$ cat src/rtl/gouram_trace_serialiser_if.sv
// Output stream of the gouram trace serialiser: 32-bit valid/ready beats with a last flag.
interface gouram_trace_serialiser_if;
    logic        out_valid_o;
    logic [31:0] out_data_o;
    logic        out_last_o;
    logic        out_ready_i;

    modport master (
        output out_valid_o,
        output out_data_o,
        output out_last_o,
        input  out_ready_i
    );

    modport slave (
        input  out_valid_o,
        input  out_data_o,
        input  out_last_o,
        output out_ready_i
    );
endinterface

$ cat src/rtl/gouram_trace_serialiser.sv
// Buffers whole gouram trace records and serialises each as one header beat
// ({seq, drop_cnt}) followed by ceil(TRACE_WIDTH/32) payload beats, LSW first.
module gouram_trace_serialiser #(
    parameter int unsigned TRACE_WIDTH = 128,
    parameter int unsigned FIFO_DEPTH  = 8,
    localparam int unsigned LVL_W      = $clog2(FIFO_DEPTH) + 1
) (
    input  logic                       clk,
    input  logic                       rst,
    input  logic                       trace_valid_i,
    input  logic [TRACE_WIDTH-1:0]     trace_data_i,
    gouram_trace_serialiser_if.master  stream_if,
    output logic [LVL_W-1:0]           fifo_level_o,
    output logic                       overflow_o
);

    localparam int unsigned BEATS  = (TRACE_WIDTH + 31) / 32;
    localparam int unsigned PTR_W  = $clog2(FIFO_DEPTH);
    localparam int unsigned PAD_W  = BEATS * 32;
    localparam int unsigned BEAT_W = (BEATS > 1) ? $clog2(BEATS) : 1;

    localparam logic [LVL_W-1:0]  LvlFull  = LVL_W'(FIFO_DEPTH);
    localparam logic [LVL_W-1:0]  LvlOne   = LVL_W'(1);
    localparam logic [BEAT_W-1:0] BeatLast = BEAT_W'(BEATS - 1);

    typedef enum logic [1:0] {StIdle, StHeader, StPayload} state_e;

    logic [TRACE_WIDTH-1:0] mem_q [FIFO_DEPTH];
    logic [PTR_W-1:0]       wr_ptr_q;
    logic [PTR_W-1:0]       rd_ptr_q;
    logic [LVL_W-1:0]       level_q;
    logic [LVL_W-1:0]       level_d;

    state_e                 state_q;
    logic [BEAT_W-1:0]      beat_q;
    logic [BEAT_W-1:0]      beat_nxt;
    logic                   out_valid_q;
    logic                   out_last_q;
    logic [31:0]            out_data_q;
    logic                   overflow_q;
    logic [15:0]            seq_q;
    logic [15:0]            drop_q;
    logic [15:0]            drop_d;

    logic                   push;
    logic                   drop;
    logic                   hs;
    logic                   hdr_hs;
    logic                   pop;
    logic [PAD_W-1:0]       head_pad;
    logic [31:0]            word_first;
    logic [31:0]            word_next;
    logic [31:0]            header_word;

    // Handshake decode, FIFO level and drop counter next-state, beat word selection.
    always_comb begin
        // Full is judged on the registered level only, so a same-edge pop never frees a slot.
        push   = trace_valid_i && (level_q != LvlFull);
        drop   = trace_valid_i && (level_q == LvlFull);
        hs     = out_valid_q && stream_if.out_ready_i;
        hdr_hs = hs && (state_q == StHeader);
        pop    = hs && (state_q == StPayload) && out_last_q;

        level_d = level_q;
        if (push && !pop) begin
            level_d = level_q + LvlOne;
        end else if (pop && !push) begin
            level_d = level_q - LvlOne;
        end

        drop_d = drop_q;
        if (hdr_hs) begin
            drop_d = {15'd0, drop};
        end else if (drop && (drop_q != 16'hFFFF)) begin
            drop_d = drop_q + 16'd1;
        end

        head_pad    = PAD_W'(mem_q[rd_ptr_q]);
        beat_nxt    = beat_q + 1'b1;
        word_first  = head_pad[31:0];
        word_next   = head_pad[32*beat_nxt +: 32];
        header_word = {seq_q, drop_d};
    end

    // Record storage; the head entry stays put until its final beat is accepted.
    always_ff @(posedge clk) begin
        if (push && !rst) begin
            mem_q[wr_ptr_q] <= trace_data_i;
        end
    end

    // FIFO pointers and level; pointers wrap naturally since FIFO_DEPTH is a power of two.
    always_ff @(posedge clk) begin
        if (rst) begin
            wr_ptr_q <= '0;
            rd_ptr_q <= '0;
            level_q  <= '0;
        end else begin
            if (push) begin
                wr_ptr_q <= wr_ptr_q + 1'b1;
            end
            if (pop) begin
                rd_ptr_q <= rd_ptr_q + 1'b1;
            end
            level_q <= level_d;
        end
    end

    // Drop counter and the one-cycle overflow pulse.
    always_ff @(posedge clk) begin
        if (rst) begin
            drop_q     <= '0;
            overflow_q <= 1'b0;
        end else begin
            drop_q     <= drop_d;
            overflow_q <= drop;
        end
    end

    // Framing FSM with registered stream outputs and the sequence counter.
    always_ff @(posedge clk) begin
        if (rst) begin
            state_q     <= StIdle;
            out_valid_q <= 1'b0;
            out_last_q  <= 1'b0;
            out_data_q  <= '0;
            beat_q      <= '0;
            seq_q       <= '0;
        end else begin
            unique case (state_q)
                StIdle: begin
                    if (level_q != '0) begin
                        state_q     <= StHeader;
                        out_valid_q <= 1'b1;
                        out_data_q  <= header_word;
                    end
                end
                StHeader: begin
                    if (hs) begin
                        state_q    <= StPayload;
                        beat_q     <= '0;
                        seq_q      <= seq_q + 16'd1;
                        out_data_q <= word_first;
                        out_last_q <= (BEATS == 1);
                    end else begin
                        // Keep the drop field current so drops seen while stalled are reported.
                        out_data_q <= header_word;
                    end
                end
                StPayload: begin
                    if (hs) begin
                        if (out_last_q) begin
                            out_last_q <= 1'b0;
                            if (level_q > LvlOne) begin
                                state_q    <= StHeader;
                                out_data_q <= header_word;
                            end else begin
                                state_q     <= StIdle;
                                out_valid_q <= 1'b0;
                                out_data_q  <= '0;
                            end
                        end else begin
                            beat_q     <= beat_nxt;
                            out_data_q <= word_next;
                            out_last_q <= (beat_nxt == BeatLast);
                        end
                    end
                end
                default: begin
                    state_q     <= StIdle;
                    out_valid_q <= 1'b0;
                    out_last_q  <= 1'b0;
                    out_data_q  <= '0;
                end
            endcase
        end
    end

    assign stream_if.out_valid_o = out_valid_q;
    assign stream_if.out_data_o  = out_data_q;
    assign stream_if.out_last_o  = out_last_q;
    assign fifo_level_o          = level_q;
    assign overflow_o            = overflow_q;

endmodule

$ cat src/flat_wrapper.sv
// flat-port wrapper written by rule: the top's interface ports become plain ports
module gouram_trace_serialiser_flat 
#(
    parameter int unsigned TRACE_WIDTH = 128,
    parameter int unsigned FIFO_DEPTH  = 8,
    localparam int unsigned LVL_W      = $clog2(FIFO_DEPTH) + 1
)
  (clk, rst, trace_valid_i, trace_data_i, fifo_level_o, overflow_o, stream_if_out_valid_o, stream_if_out_data_o, stream_if_out_last_o, stream_if_out_ready_i);
  gouram_trace_serialiser_if stream_if_i ();
  input  logic clk;
  input  logic rst;
  input  logic trace_valid_i;
  input  logic [TRACE_WIDTH-1:0] trace_data_i;
  output logic [LVL_W-1:0] fifo_level_o;
  output logic overflow_o;
  output wire logic [$bits(stream_if_i.out_valid_o)-1:0] stream_if_out_valid_o;
  output wire logic [$bits(stream_if_i.out_data_o)-1:0] stream_if_out_data_o;
  output wire logic [$bits(stream_if_i.out_last_o)-1:0] stream_if_out_last_o;
  input wire logic [$bits(stream_if_i.out_ready_i)-1:0] stream_if_out_ready_i;
  assign stream_if_out_valid_o = stream_if_i.out_valid_o;
  assign stream_if_out_data_o = stream_if_i.out_data_o;
  assign stream_if_out_last_o = stream_if_i.out_last_o;
  assign stream_if_i.out_ready_i = stream_if_out_ready_i;
  gouram_trace_serialiser #(.TRACE_WIDTH(TRACE_WIDTH), .FIFO_DEPTH(FIFO_DEPTH)) u_core (.clk(clk), .rst(rst), .trace_valid_i(trace_valid_i), .trace_data_i(trace_data_i), .stream_if(stream_if_i), .fifo_level_o(fifo_level_o), .overflow_o(overflow_o));
endmodule
$ cat config.mk
export PLATFORM = asap7
export DESIGN_NAME = gouram_trace_serialiser_flat
export DESIGN_NICKNAME = d
export VERILOG_FILES = /design/src/rtl/gouram_trace_serialiser_if.sv /design/src/rtl/gouram_trace_serialiser.sv /design/src/flat_wrapper.sv
export SDC_FILE = /design/constraint.sdc
export NUM_CORES = 1
export LEC_CHECK = 0
export ABC_AREA = 1
export BUFFER_PORTS_ARGS = -buffer_cell BUFx2_ASAP7_75t_R
export CAP_MARGIN = 5
export CELL_PAD_IN_SITES_DETAIL_PLACEMENT = 0
export CELL_PAD_IN_SITES_GLOBAL_PLACEMENT = 1
export CORE_UTILIZATION = 50
export CORNER = BC
export DETAILED_ROUTE_END_ITERATION = 10
export PLACE_DENSITY = 0.88
export SYNTH_ARGS = -nofsm -noshare
export SYNTH_HDL_FRONTEND = slang
export SYNTH_SLANG_ARGS = --single-unit
$ cat constraint.sdc
# times in ps, capacitances in fF
create_clock -name clk -period 260 [get_ports clk]
set_input_delay 26 -clock clk [delete_from_list [all_inputs] [get_ports clk]]
set_output_delay 26 -clock clk [all_outputs]
set_load 1 [all_outputs]
$ cat asap7_excerpts/config.mk
# From asap7/config.mk (excerpt)
# The design's config.mk overrides what is set with ?=.
export DONT_USE_CELLS          = *x1p*_ASAP7* *xp*_ASAP7*
export DONT_USE_CELLS          += SDF* ICG*
export IO_PLACER_H             ?= M4
export IO_PLACER_V             ?= M5
export MIN_ROUTING_LAYER       ?= M2
export MIN_CLK_ROUTING_LAYER   ?= M4
export MAX_ROUTING_LAYER       ?= M7
$ cat asap7_excerpts/tech.lef
# From asap7/lef/asap7_tech_1x_201209.lef (excerpt)
LAYER M2
  TYPE ROUTING ;
  DIRECTION HORIZONTAL ;
  WIDTH 0.018 ;
  PITCH 0.045 0.036 ;
END M2
LAYER M3
  TYPE ROUTING ;
  DIRECTION VERTICAL ;
  PITCH 0.036 ;
  WIDTH 0.018 ;
END M3
LAYER M4
  TYPE ROUTING ;
  DIRECTION HORIZONTAL ;
  PITCH 0.048 ;
  WIDTH 0.024 ;
END M4
LAYER M5
  TYPE ROUTING ;
  DIRECTION VERTICAL ;
  PITCH 0.048 ;
  WIDTH 0.024 ;
END M5
LAYER M6
  TYPE ROUTING ;
  DIRECTION HORIZONTAL ;
  PITCH 0.064 ;
  WIDTH 0.032 ;
END M6
LAYER M7
  TYPE ROUTING ;
  DIRECTION VERTICAL ;
  PITCH 0.064 ;
  WIDTH 0.032 ;
  TYPE ROUTING ;
  DIRECTION VERTICAL ;
END M7
# From asap7/lef/asap7sc7p5t_28_R_1x_220121a.lef (excerpt)
SITE asap7sc7p5t
  CLASS CORE ;
  SIZE 0.054 BY 0.270 ;
END asap7sc7p5t
$ cat asap7_excerpts/setRC.tcl
# From asap7/setRC.tcl (excerpt)
# kohm/um and fF/um, for estimates until the routed wires are extracted.
set_layer_rc -layer M2 -resistance 4.62311E-02 -capacitance 1.84542E-01
set_layer_rc -layer M3 -resistance 3.63251E-02 -capacitance 1.53955E-01
set_layer_rc -layer M4 -resistance 2.03083E-02 -capacitance 1.89434E-01
set_layer_rc -layer M5 -resistance 1.93005E-02 -capacitance 1.71593E-01
set_layer_rc -layer M6 -resistance 1.18619E-02 -capacitance 1.76146E-01
set_layer_rc -layer M7 -resistance 1.25311E-02 -capacitance 1.47030E-01
set_wire_rc -signal -resistance 3.23151E-02 -capacitance 1.73323E-01
set_wire_rc -clock -resistance 5.13971E-02 -capacitance 1.44549E-01
$ cat asap7_excerpts/cells.lib
/* Parts of the Liberty data used for synthesis and timing (excerpt, values as in the source). It
   holds, for a selection of cell families, the type with the most instances after synthesis of the
   first run. It also covers part of the worst setup path after synthesis of the first run. Delay
   tables are given for some arcs of that path, cut to the rows and columns near its slews and
   loads. Where several tables fit an arc's edges, the slowest sets its delay; tables that set no
   delay on this path are left out. Further tables are examples, with their first few index points
   only. Units and nominal conditions, the same in each file, are given once. Other cells,
   attributes and tables are omitted. */
/* asap7/lib/NLDM/asap7sc7p5t_AO_RVT_FF_nldm_211120.lib.gz */
library (asap7sc7p5t_AO_RVT_FF_nldm_211120) {
  delay_model : table_lookup;
  capacitive_load_unit (1,ff);
  leakage_power_unit : "1pW";
  time_unit : "1ps";
  voltage_unit : "1V";
  nom_temperature : 0;
  nom_voltage : 0.77;
  operating_conditions (PVT_0P77V_0C) {
    process : 1;
    temperature : 0;
    voltage : 0.77;
  }
  cell (AO21x1_ASAP7_75t_R) {
    area : 0.08748;
    leakage_power () {
      value : 82.0151;
    }
    pin (Y) {
      direction : output;
      function : "(A1 * A2) + (B)";
    }
    pin (A1) {
      direction : input;
      capacitance : 0.620008;
    }
    pin (A2) {
      direction : input;
      capacitance : 0.634173;
    }
    pin (B) {
      direction : input;
      capacitance : 0.634463;
    }
  }
}
/* asap7/lib/NLDM/asap7sc7p5t_INVBUF_RVT_FF_nldm_220122.lib.gz */
library (asap7sc7p5t_INVBUF_RVT_FF_nldm_211120) {
  cell (INVx1_ASAP7_75t_R) {
    area : 0.04374;
    leakage_power () {
      value : 32.6162;
    }
    pin (Y) {
      direction : output;
      function : "!A";
    }
    pin (A) {
      direction : input;
      capacitance : 0.683716;
    }
  }
}
/* asap7/lib/NLDM/asap7sc7p5t_OA_RVT_FF_nldm_211120.lib.gz */
library (asap7sc7p5t_OA_RVT_FF_nldm_211120) {
  lu_table_template (delay_template_7x7_x1) {
    variable_1 : input_net_transition;
    variable_2 : total_output_net_capacitance;
  }
  power_lut_template (power_template_7x7_x1) {
    variable_1 : input_transition_time;
    variable_2 : total_output_net_capacitance;
  }
  cell (OA21x2_ASAP7_75t_R) {
    area : 0.10206;
    leakage_power () {
      value : 118.393;
    }
    pin (Y) {
      direction : output;
      function : "(A1 * B) + (A2 * B)";
      timing () {
        related_pin : "B";
        timing_sense : positive_unate;
        timing_type : combinational;
        when : "(A1 * !A2)";
        cell_rise (delay_template_7x7_x1) {
          index_1 ("5, 10, 20");
          index_2 ("1.44, 2.88");
          values ( \
            "16.2206, 18.7715", \
            "17.1387, 19.688", \
            "18.9316, 21.4773" \
          );
        }
      }
      internal_power () {
        related_pin : "B";
        when : "(!A1 * A2)";
        rise_power (power_template_7x7_x1) {
          index_1 ("5, 10, 20");
          index_2 ("1.44, 2.88, 5.76");
          values ( \
            "0.2211, 0.231332, 0.242734", \
            "0.215092, 0.224645, 0.236653", \
            "0.210249, 0.217085, 0.221296" \
          );
        }
      }
    }
    pin (A1) {
      direction : input;
      capacitance : 0.618357;
    }
    pin (A2) {
      direction : input;
      capacitance : 0.64849;
    }
    pin (B) {
      direction : input;
      capacitance : 0.636321;
    }
  }
}
/* asap7/lib/NLDM/asap7sc7p5t_SIMPLE_RVT_FF_nldm_211120.lib.gz */
library (asap7sc7p5t_SIMPLE_RVT_FF_nldm_250407) {
  lu_table_template (delay_template_7x7) {
    variable_1 : input_net_transition;
    variable_2 : total_output_net_capacitance;
  }
  cell (AND2x4_ASAP7_75t_R) {
    area : 0.1458;
    pin (Y) {
      direction : output;
      function : "(A * B)";
      timing () {
        related_pin : "A";
        timing_sense : positive_unate;
        timing_type : combinational;
        cell_rise (delay_template_7x7) {
          index_1 ("5, 10, 20");
          index_2 ("5.76, 11.52");
          values ( \
            "16.6576, 20.9702", \
            "17.6328, 21.9474", \
            "19.3491, 23.6948" \
          );
        }
      }
    }
    pin (A) {
      direction : input;
      capacitance : 1.12829;
    }
    pin (B) {
      direction : input;
      capacitance : 1.0873;
    }
  }
  cell (NAND2x1_ASAP7_75t_R) {
    area : 0.08748;
    cell_leakage_power : 73.0228;
    leakage_power () {
      value : 73.0228;
    }
    pin (Y) {
      direction : output;
      function : "(!A) + (!B)";
    }
    pin (A) {
      direction : input;
      capacitance : 1.07898;
    }
    pin (B) {
      direction : input;
      capacitance : 1.08055;
    }
  }
  cell (NOR2x2_ASAP7_75t_R) {
    area : 0.1458;
    pin (Y) {
      direction : output;
      function : "(!A * !B)";
      timing () {
        related_pin : "B";
        timing_sense : negative_unate;
        timing_type : combinational;
        cell_rise (delay_template_7x7) {
          index_1 ("10, 20");
          index_2 ("2.88, 5.76");
          values ( \
            "9.57951, 13.4041", \
            "12.0381, 16.54" \
          );
        }
      }
    }
    pin (A) {
      direction : input;
      capacitance : 2.10831;
    }
    pin (B) {
      direction : input;
      capacitance : 2.22658;
    }
  }
}
/* asap7/lib/NLDM/asap7sc7p5t_SEQ_RVT_FF_nldm_220123.lib */
library (asap7sc7p5t_SEQ_RVT_FF_nldm_220123) {
  lu_table_template (delay_template_7x7) {
    variable_1 : input_net_transition;
    variable_2 : total_output_net_capacitance;
  }
  power_lut_template (passive_power_template_7x1) {
    variable_1 : input_transition_time;
  }
  cell (DFFHQNx1_ASAP7_75t_R) {
    area : 0.2916;
    leakage_power () {
      value : 150.698;
    }
    pin (QN) {
      direction : output;
      function : "IQN";
      timing () {
        related_pin : "CLK";
        timing_sense : non_unate;
        timing_type : rising_edge;
        cell_fall (delay_template_7x7) {
          index_1 ("5, 10");
          index_2 ("2.88, 5.76, 11.52");
          values ( \
            "41.5655, 50.4255, 65.2031", \
            "43.095, 51.954, 66.7169" \
          );
        }
      }
    }
    pin (CLK) {
      direction : input;
      capacitance : 0.52201;
      internal_power () {
        when : "(!D * !QN)";
        fall_power (passive_power_template_7x1) {
          index_1 ("5, 10");
          values ( \
            "0.729938, 0.724046" \
          );
        }
      }
    }
    pin (D) {
      direction : input;
      capacitance : 0.62135;
    }
    ff (IQN,IQNN) {
      clocked_on : "CLK";
      next_state : "!D";
    }
  }
}
# Cells and area after synthesis of the first run, for the excerpt's cell types
# synth_cells_by_type
cell_type	count	total_area_um2
DFFHQNx1	1108	323.093
NAND2x1	1036	90.629
OA21x2	983	100.325
AO21x1	850	74.358
INVx1	453	19.814
NOR2x2	5	0.729
AND2x4	2	0.292
other types (28)	1737	175.806
total	6174	785.046

# Slew, load and delay along the worst setup path after synthesis of the first run
# Ideal clock, no wire load.
# synth_path_start
path_kind	register to register
launch_clk_at_ps	0.0
# synth_arcs
cell_type	pins	edges	input_transition_ps	fanout	output_load_fF	cell_delay_ps
DFFHQNx1	CLK to QN	rise to fall	0.0	4	5.05	46.7
NAND2x2	B to Y	fall to rise	34.9	3	3.57	17.4
NOR2x2	B to Y	rise to fall	21.3	2	2.86	11.7
NAND2x2	B to Y	fall to rise	13.4	3	3.98	12.6
NAND2x2	B to Y	rise to fall	18.5	4	4.96	12.5
NOR2x2	B to Y	fall to rise	16.7	4	3.51	12.2
AND2x4	A to Y	rise to rise	16.9	4	8.87	21.2
NAND2x2	B to Y	rise to fall	17.6	4	4.56	11.8
BUFx3	A to Y	fall to fall	15.7	10	8.21	21.9
BUFx6f	A to Y	fall to fall	16.8	10	10.81	19.5
NAND2x1	B to Y	fall to rise	12.8	1	0.64	8.2
OA21x2	B to Y	rise to rise	12.5	1	0.62	16.1
# synth_path_end
arrival_time_ps	211.7
required_ps	245.0
path_slack_ps	33.2

==> results of run 1 <==
[per-layer routing]
| metal | vias to the layer above | GRT usage [%] |
|---|---|---|
| M1 | 21900 | - |
| M7 | - | 0 |
| M2 | 31900 | 31.1 |
| M5 | 4 | 1.40 |
| M6 | 0 | 0 |
| M3 | 3436 | 25.4 |
| M4 | 255 | 2.76 |
[final timing paths]
kind | start | end | slack (ps) | cells past startpoint
min | trace_data_i[32] | u_core.mem_q[0][32]$_DFFE_PP_ | 8 | 6
min reg2reg | u_core.mem_q[1][123]$_DFFE_PP_ | u_core.mem_q[1][123]$_DFFE_PP_ | 44 | 2
max | register | u_core.stream_if.out_data_o[27]$_SDFFE_PP0P_ | -13 | 9
max reg2reg | register | u_core.stream_if.out_data_o[27]$_SDFFE_PP0P_ | -13 | 9
[logic make-up after synthesis]
kind of cell	after synthesis	share of synthesized area, %
AO/OA/AOI/OAI	2470	31.9
XOR/XNOR	8	0.163
adder cells (fa/ha/maj)	1	0.0167
buffers and inverters	921	7.96
flip-flops	1108	41.2
AND/OR/NAND/NOR	1666	18.8
[per-stage QoR]
step           std cells  setup TNS (ps)  utilization [%]
6_report            7434            -352             57.6
3_5_place_dp        6546               0             51.3
3_3_place_gp        6546               0             51.3
4_1_cts             7291               0             55.9
5_1_grt             7434           -1775             57.6
2_1_floorplan       6174               0                -
[timing repair]
action                                   CTS  global route
resized for setup                          0           272
setup buffers                              0            99
hold buffers                             642             0
hold endpoints to repair                1055             0
endpoints found under the setup margin     0           382
[power breakdown]
| group | internal [mW] | leakage, nW | switching, mW |
|---|---|---|---|
| clock network | 2.50 | 23.6 | 2.35 |
| registers | 8.21 | 158 | 0.662 |
| logic | 2.23 | 472 | 1.82 |
| total | 12.9 | 653 | 4.84 |
[Yosys cell counts]
| master | n |
|---|---|
| DFFHQNx1 | 1108 |
| NAND2x1 | 1036 |
| OA21x2 | 983 |
| AO21x1 | 850 |
| INVx1 | 453 |
| NOR2x1 | 416 |
| OAI21x1 | 304 |
| AOI21x1 | 283 |
| BUFx2 | 269 |
| AND2x2 | 137 |
| BUFx3 | 81 |
| BUFx6f | 59 |
| AND3x1 | 43 |
| BUFx4f | 35 |
| AOI211x1 | 30 |
| AO21x2 | 10 |
| NAND2x2 | 10 |
| OA211x2 | 9 |
| BUFx12f | 7 |
| XOR2x2 | 6 |
| AND4x1 | 5 |
| BUFx5 | 5 |
| INVx3 | 5 |
| NOR2x2 | 5 |
| INVx2 | 4 |
| NAND3x1 | 4 |
| NOR3x1 | 4 |
| AND2x4 | 2 |
| BUFx4 | 2 |
| OR3x1 | 2 |
| OR4x1 | 2 |
| XNOR2x2 | 2 |
| AOI22x1 | 1 |
| INVx4 | 1 |
| MAJx2 | 1 |
[sequential cells by signal (all words and copies together), names as in the netlist, named ones only]
signal	count
u_core.overflow_o	1
u_core.beat_q	2
u_core.rd_ptr_q	3
u_core.stream_if.out_last_o	1
u_core.stream_if.out_valid_o	1
u_core.state_q	2
u_core.mem_q	1024
u_core.fifo_level_o	4
u_core.seq_q	16
u_core.wr_ptr_q	3
u_core.drop_q	16
u_core.stream_if.out_data_o	32
[worst register-to-register path: stages (launching register included)]
cell and delay, ps:
DFFHQNx3 66, INVx4 21, BUFx12f 25, AO21x1 53
AO21x1 19, AOI21x1 11, OAI21x1 13, NAND2x1 23
OAI21x1 14, AOI21x1 11
[final cells by class]
class | instances | area share (%)
multi-input cells | 4145 | 44.7
flip-flops and latches | 1108 | 35.9
repair buffers | 1247 | 13.1
clock buffers | 88 | 2.53
inverters | 463 | 2.30
well taps | 366 | 1.19
clock inverters | 15 | 0.225
repair inverters | 2 | 0.0195
==> results.cfg, run 1 <==
[status]
run_status = finished, violations left
violations_in_the_final_reports = negative setup slack

[yosys]
synth_fp_nets = 6306
syn_inst = 6174
post_synth_instance_area_um2 = 785
synth.top_cells.by_area = DFFHQNx1 41%, OA21x2 13%, NAND2x1 12%, AO21x1 9.5%, NOR2x1 4.6%
netlist.area_leader.share_pct = 41.2
syn-mean-instance-area_um2 = 0.127
yosysTopAreaCell = DFFHQNx1
synth-warning-count = 1
synth_sequential_area_ratio_pct = 41.2
synth_cell_type_count = 35
yosys_register_bits = 1108

[clocking]
cts_max_path_buffers = 3
cts_tree = built
clock_sink_count = 1108
cts_bufs_inserted = 57
h-tree-depth = 2
cts-root-buf = BUFx8
clk-insertion-delay-late_ps = 89
clk_pin_slew_worst_paths_ps = 18

[final_layout]
finalInstanceArea_um2 = 899
multi_input_comb_area_um2 = 402
fillers = 7848
flow.area_growth_from_synthesis_pct = 14.6
finalNetCount = 7156
post_route_cells_drive_above_1_share_pct = 36.4
diodes = 0
layout.area.seq_um2 = 323
commonest_non_fill_non_tap_cells_in_the_layout = 1,105 x DFFHQNx1, 998 x NAND2x1, 983 x OA21x2
final_common_cell = DFFHQNx1

[worst_setup_path]
critical_path.max_fanout = 45
timing.critical_path.to_type = register
criticalPathCategory = reg2reg
cp.arrival_ps = 344
cpMaxStageDelayCell = DFFHQNx3
cp_data_required_time_ps = 331
list_of_cells_traversed_by_the_critical_path = INVx4 -> BUFx12f -> AO21x1 -> AO21x1 -> AOI21x1 -> OAI21x1 -> NAND2x1 -> OAI21x1 -> AOI21x1
critical_path.n_buffers_inverters = 2
kind_of_cell_with_the_highest_combined_delay_on_the_critical_path = compound AO/OA/AOI/OAI gates
cpPeakStageDelay_ps = 66
worst_setup_path_start_kind = register

[floorplanning]
floorplan.die.width_um = 41.6
die_area_um2 = 1730
ioPinCount = 171
fp.coreArea_um2 = 1560
floorplan.initialDensity_pct = 50.3
die_height_um = 41.6
row_count = 146

[placed_design]
postPlaceCellArea_um2 = 800
hpwlAfterDp_um = 12700
dp_worst_setup_slack_ps = 9.24
port_buffers = 170
finalWeightedCongestion = 0.592

[global_route]
grtUsageTotal_pct = 12.5
grt_overflow_total = 0
grt_start_max_net_pins = 51
grt_pass1_wl_um = 28000
grt_pass1_vias = 50000

[detailed_routing]
vias_per_cell = 7.74
ant_nets = 0
wl_m2_um = 7470
route.detailed.wl_per_inst_um = 2.63
detailroute.wirelength.m3_um = 9530
num_vias = 57500
dr_iter_0_viols = 1175
count_of_unresolved_drc_violations_after_routing = 0
wl_m4_um = 2290
detail_route.first_pass.iterations = 4
route.final.wire_length_um = 19600

[timing]
min_period_ps = 273
timing.final.max_slew_violations = 0
max_freq_mhz = 3660
worst_slack_ps = -13.0
rsz_0062_raised_after_global_routing = true
fin_skew_ps = 12.8
worst_hold_slack_ps = 7.79
hold_viol_final = 0
setup_viol = 95
max_slew_margin_pct = 50.5
fin_crit_sh_pct = 105
timing_worst_slew_pin_value_ps = 158

[pwr]
pwr_cell_area_nw_per_um2 = 19800
power_mw = 17.8
power.ir.vdd_worst_mv = 7.93
cellLeakagePower_nw = 653

[job]
cap_viol_max_count = 0

[min_path]
hold_path_class = in2reg
Power figures use the tool's default switching activity.
==> run 2: changes to the inputs <==
--- a/config.mk
+++ b/config.mk
@@ -6,6 +6,7 @@
 export NUM_CORES = 1
 export LEC_CHECK = 0
 export ABC_AREA = 1
+export ABC_CLOCK_PERIOD_IN_PS = 260
 export BUFFER_PORTS_ARGS = -buffer_cell BUFx2_ASAP7_75t_R
 export CAP_MARGIN = 5
 export CELL_PAD_IN_SITES_DETAIL_PLACEMENT = 0
@@ -13,6 +14,7 @@
 export CORE_UTILIZATION = 50
 export CORNER = BC
 export DETAILED_ROUTE_END_ITERATION = 10
+export MAX_ROUTING_LAYER = M5
 export PLACE_DENSITY = 0.88
 export SYNTH_ARGS = -nofsm -noshare
 export SYNTH_HDL_FRONTEND = slang
==> results.cfg, run 2 (synthesis results as in run 1) <==
[floorplanning]
floorplan.die.width_um = 41.6
floorplan.initialDensity_pct = 50.3
die_height_um = 41.6
ioPinCount = 171
row_count = 146
die_area_um2 = 1730
fp.coreArea_um2 = 1560

[detailed_routing]
route.detailed.wl_per_inst_um = 2.59
dr_iter_0_viols = 1217
count_of_unresolved_drc_violations_after_routing = 0
num_vias = 56900
maxUsedRoutingLayer = M5
ant_nets = 0
detail_route.first_pass.iterations = 5
detailroute.wirelength.m3_um = 9170
wl_m4_um = 2070
wl_m2_um = 7570
route.final.wire_length_um = 19200
vias_per_cell = 7.68

[timing]
timing.final.max_slew_violations = 0
worst_slack_ps = -12.4
max_slew_margin_pct = 54.5
hold_viol_final = 0
rsz_0062_raised_after_global_routing = true
max_freq_mhz = 3670
fin_crit_sh_pct = 105
setup_viol = 65
worst_hold_slack_ps = 10.6
timing_worst_slew_pin_value_ps = 146
fin_skew_ps = 11.8
min_period_ps = 272

[pwr]
power.ir.vdd_worst_mv = 9.52
pwr_cell_area_nw_per_um2 = 19800
cellLeakagePower_nw = 641

[global_route]
grt_start_max_net_pins = 76
grt_pass1_wl_um = 27800
grtUsageTotal_pct = 16.1
grt_overflow_total = 0
grt_pass1_vias = 49400

[clocking]
cts-root-buf = BUFx8
clock_sink_count = 1108
cts_bufs_inserted = 56
clk-insertion-delay-late_ps = 86
cts_tree = built
clk_pin_slew_worst_paths_ps = 16
cts_max_path_buffers = 3
h-tree-depth = 2

[final_layout]
utilization_pct = 57.3
flow.area_growth_from_synthesis_pct = 13.9
diodes = 0
layout.area.seq_um2 = 323
fillers = 7990
max_flop_register = u_core.mem_q
number_of_flip_flops_in_the_largest_register = 1024
commonest_non_fill_non_tap_cells_in_the_layout = 1,105 x DFFHQNx1, 983 x OA21x2, 983 x NAND2x1
final_common_cell = DFFHQNx1
multi_input_comb_area_um2 = 403
finalInstanceArea_um2 = 894
instances_no_fill = 7405
post_route_cells_drive_above_1_share_pct = 36.3
finalNetCount = 7128

[placed_design]
port_buffers = 170
dp_worst_setup_slack_ps = 10.2
finalWeightedCongestion = 0.642
hpwlAfterDp_um = 12500
postPlaceCellArea_um2 = 801
numPlacedInstances = 6545

[worst_setup_path]
worst_setup_path_start_kind = register
timing.critical_path.to_type = register
cp_data_required_time_ps = 341
criticalPathCategory = reg2reg
critical_path.max_fanout = 8
cp.arrival_ps = 353

[min_path]
hold_path_class = in2reg

[status]
violations_in_the_final_reports = negative setup slack
run_status = finished, violations left

[job]
cap_viol_max_count = 0
[run 2: changes by cell type in the layout (fill, tap and decap cells not counted), sizes merged]
cell	delta
CKINVDC	-3
BUF	-19
INV	-7
[run 2: final cells by class]
cell class / instances / share of cell area [%]
Multi-Input combinational cell: 4145 / 45.0
Tap cell: 366 / 1.19
Clock inverter: 6 / 0.0636
Inverter: 463 / 2.31
Clock buffer: 95 / 2.59
Timing Repair Buffer: 1221 / 12.7
Sequential cell: 1108 / 36.1
Timing Repair inverter: 1 / 0.0114
[run 2: power by group]
| part | total [mW] | internal [mW] | leakage (nW) | switching [mW] |
|---|---|---|---|---|
| sequential | 8.88 | 8.21 | 158 | 0.670 |
| clock | 4.77 | 2.48 | 23.0 | 2.29 |
| combinational | 4.09 | 2.26 | 460 | 1.83 |
[run 2: path summary, 6_finish.rpt]
check,from,endpoint,slack [ps],cells past startpoint
hold reg to reg,u_core.mem_q[1][122]$_DFFE_PP_,u_core.mem_q[1][122]$_DFFE_PP_,44,2
hold / removal,trace_data_i[11],u_core.mem_q[7][11]$_DFFE_PP_,11,6
setup reg to reg,u_core.fifo_level_o[1]$_SDFFE_PP0P_,u_core.mem_q[0][52]$_DFFE_PP_,-12,12
setup / recovery,u_core.fifo_level_o[1]$_SDFFE_PP0P_,u_core.mem_q[0][52]$_DFFE_PP_,-12,12
[run 2: repair_timing]
| item | 4_1_cts | 5_1_grt |
|---|---|---|
| hold endpoints to repair | 1059 | 0 |
| gates resized for setup | 0 | 170 |
| setup buffers | 0 | 92 |
| hold buffers | 642 | 0 |
| endpoints found under the setup margin | 0 | 225 |
[run 2: worst max-delay path: stages, from the launching register on]
cell and delay [ps]:
DFFHQNx1 44, NAND2x2 18, NOR2x2 12, NAND2x2 14
AND4x1 28, BUFx6f 17, BUFx6f 13, NAND2x2 16
BUFx6f 24, BUFx12f 20, BUFx6f 15, OA21x2 20
BUFx2 13
[run 2: stage by stage]
step,TNS [ps],power (mW)
2_1_floorplan,0,12.2
3_3_place_gp,0,12.7
3_5_place_dp,0,12.8
4_1_cts,0,17.6
5_1_grt,-796,18.1
6_report,-202,17.7
[run 2: routing by layer]
metal	up-vias	global-route usage [%]
M5	0	1.68
M7	-	-
M1	21900	-
M2	31500	31.3
M6	0	-
M3	3262	24.9
M4	236	2.49
==> run 3: changes to the inputs <==
--- a/config.mk
+++ b/config.mk
@@ -16,6 +16,7 @@
 export DETAILED_ROUTE_END_ITERATION = 10
 export MAX_ROUTING_LAYER = M5
 export PLACE_DENSITY = 0.88
+export SKIP_CTS_REPAIR_TIMING = 1
 export SYNTH_ARGS = -nofsm -noshare
 export SYNTH_HDL_FRONTEND = slang
 export SYNTH_SLANG_ARGS = --single-unit
==> constraint.sdc (replaced) <==
# times in ps, capacitances in fF
create_clock -name clk -period 260 [get_ports clk]
set_input_delay 52 -clock clk [delete_from_list [all_inputs] [get_ports clk]]
set_output_delay 52 -clock clk [all_outputs]
set_load 1 [all_outputs]
==> results.cfg, run 3 (synthesis results as in run 1) <==
[status]
run_status = finished, violations left
violations_in_the_final_reports = negative setup slack

[detailed_routing]
route.final.wire_length_um = 19400
ant_nets = 0
dr_iter_0_viols = 1150
count_of_unresolved_drc_violations_after_routing = 0
detail_route.first_pass.iterations = 5
num_vias = 55600
vias_per_cell = 7.90
route.detailed.wl_per_inst_um = 2.76

[final_layout]
commonest_non_fill_non_tap_cells_in_the_layout = 1,105 x DFFHQNx1, 1,008 x NAND2x1, 983 x OA21x2
finalInstanceArea_um2 = 868
fillers = 7901
finalNetCount = 6752
number_of_flip_flops_in_the_largest_register = 1024
final_common_cell = DFFHQNx1
diodes = 0
post_route_cells_drive_above_1_share_pct = 32.4
max_flop_register = u_core.mem_q
flow.area_growth_from_synthesis_pct = 10.6

[placed_design]
dp_worst_setup_slack_ps = -4.17
hpwlAfterDp_um = 12700
postPlaceCellArea_um2 = 802
port_buffers = 170
finalWeightedCongestion = 0.655

[worst_setup_path]
reg2reg_setup_slack_ps = -17
critical_path.max_fanout = 50
r2r.worst_path.cells = 11
worst_setup_path_start_kind = register
cp_data_required_time_ps = 331
criticalPathCategory = reg2reg
r2r_end = u_core.mem_q[5][127]$_DFFE_PP_
timing.critical_path.to_type = register
cp.arrival_ps = 348
worst_r2r_startpoint = u_core.fifo_level_o[1]$_SDFFE_PP0P_

[min_path]
hold_path_class = in2reg
min_to = u_core.mem_q[6][73]$_DFFE_PP_
min_delay_path_depth = 3
hold_path.startpoint = trace_data_i[73]

[pwr]
power.ir.vdd_worst_mv = 9.92
pwr_cell_area_nw_per_um2 = 20500
p_comb_share_pct = 21.7
power_report.internal_total_mw = 13.0
power_frac_clock_pct = 28.5
cellLeakagePower_nw = 620
sw_frac_of_total_pct = 27.0
power.net_switching_mw = 4.81
share_seq_of_total_power_pct = 49.8

[timing]
timing_worst_slew_pin_value_ps = 153
worst_hold_slack_ps = 5.24
fin_skew_ps = 12.5
rsz_0062_raised_after_global_routing = true
setup_tns_ps = -225
setup_viol = 46
fin_crit_sh_pct = 107
max_freq_mhz = 3610
worst_slack_ps = -17.0
max_slew_margin_pct = 52.1
timing.final.max_slew_violations = 0
min_period_ps = 277
hold_viol_final = 0

[clocking]
clk-insertion-delay-late_ps = 89
cts_tree = built
cts_bufs_inserted = 57
clock_sink_count = 1108
cts-root-buf = BUFx8
cts_max_path_buffers = 3
h-tree-depth = 2
clk_pin_slew_worst_paths_ps = 15

[floorplanning]
floorplan.initialDensity_pct = 50.3
row_count = 146
die_area_um2 = 1730
fp.coreArea_um2 = 1560
floorplan.die.width_um = 41.6
die_height_um = 41.6
ioPinCount = 171

[global_route]
grt_overflow_total = 0
grtUsageTotal_pct = 15.9
grt_pass1_vias = 46500
grt_pass1_wl_um = 27000
grt_start_max_net_pins = 60

[job]
cap_viol_max_count = 0
run 3: critical path, stage by stage, from the launching register on:
cell	delay (ps)
DFFHQNx1	44
NAND2x2	18
NOR2x2	12
NAND2x2	14
NAND2x2	11
NOR2x2	9
AND2x4	19
BUFx6f	16
NAND2x2	12
BUFx24	27
NAND2x1	22
OA21x2	19
run 3: layout make-up:
type / count / area, um^2 / share of cell area (%)
multi-input combinational: 4145 / 401 / 46.3
timing repair buffer: 841 / 85.0 / 9.79
sequential: 1108 / 323 / 37.2
clock buffer: 94 / 24.7 / 2.84
tap: 366 / 10.7 / 1.23
clock inverter: 13 / 1.88 / 0.217
timing repair inverter: 4 / 0.408 / 0.0470
inverter: 463 / 20.7 / 2.38
run 3: per-stage QoR:
step	util, %	instances	total power, mW
floorplan	-	6174	12.2
global placement	51.4	6549	12.8
detailed placement	51.4	6549	12.8
CTS	53.1	6656	17.7
global route	55.6	7034	18.2
finish	55.6	7034	17.8
run 3: worst max path at each step:
stage                                        startpoint                              to  slack, ps  cells after the start
floorplan                                           rst  u_core.mem_q[6][102]$_DFFE_PP_         30                      9
global placement    u_core.fifo_level_o[0]$_SDFFE_PP0P_   u_core.mem_q[3][31]$_DFFE_PP_         -1                     10
detailed placement  u_core.fifo_level_o[0]$_SDFFE_PP0P_   u_core.mem_q[3][31]$_DFFE_PP_         -4                     10
CTS                 u_core.fifo_level_o[0]$_SDFFE_PP0P_   u_core.mem_q[3][27]$_DFFE_PP_         -3                     10
global route        u_core.fifo_level_o[1]$_SDFFE_PP0P_  u_core.mem_q[5][107]$_DFFE_PP_        -18                     11
finish              u_core.fifo_level_o[1]$_SDFFE_PP0P_  u_core.mem_q[5][127]$_DFFE_PP_        -17                     11
run 3: power by group through the flow:
stage / Clock [mW] / Combinational (mW) / Sequential, mW
after detailed placement: 0 / 3.70 / 9.09
final: 5.08 / 3.87 / 8.87
after floorplan: 0 / 3.23 / 8.99
after CTS: 5.07 / 3.72 / 8.87
after global placement: 0 / 3.67 / 9.08
after global routing: 5.25 / 4.03 / 8.91
run 3: per-layer routing:
| layer | vias to the layer above | GRT usage, % | wire length (um) |
|---|---|---|---|
| M5 | 0 | 1.79 | 327 |
| M4 | 241 | 3.01 | 2170 |
| M1 | 21100 | - | - |
| M2 | 31000 | 30.4 | 7560 |
| M3 | 3237 | 24.3 | 9370 |
| M6 | 0 | - | 0 |
| M7 | - | - | 0 |
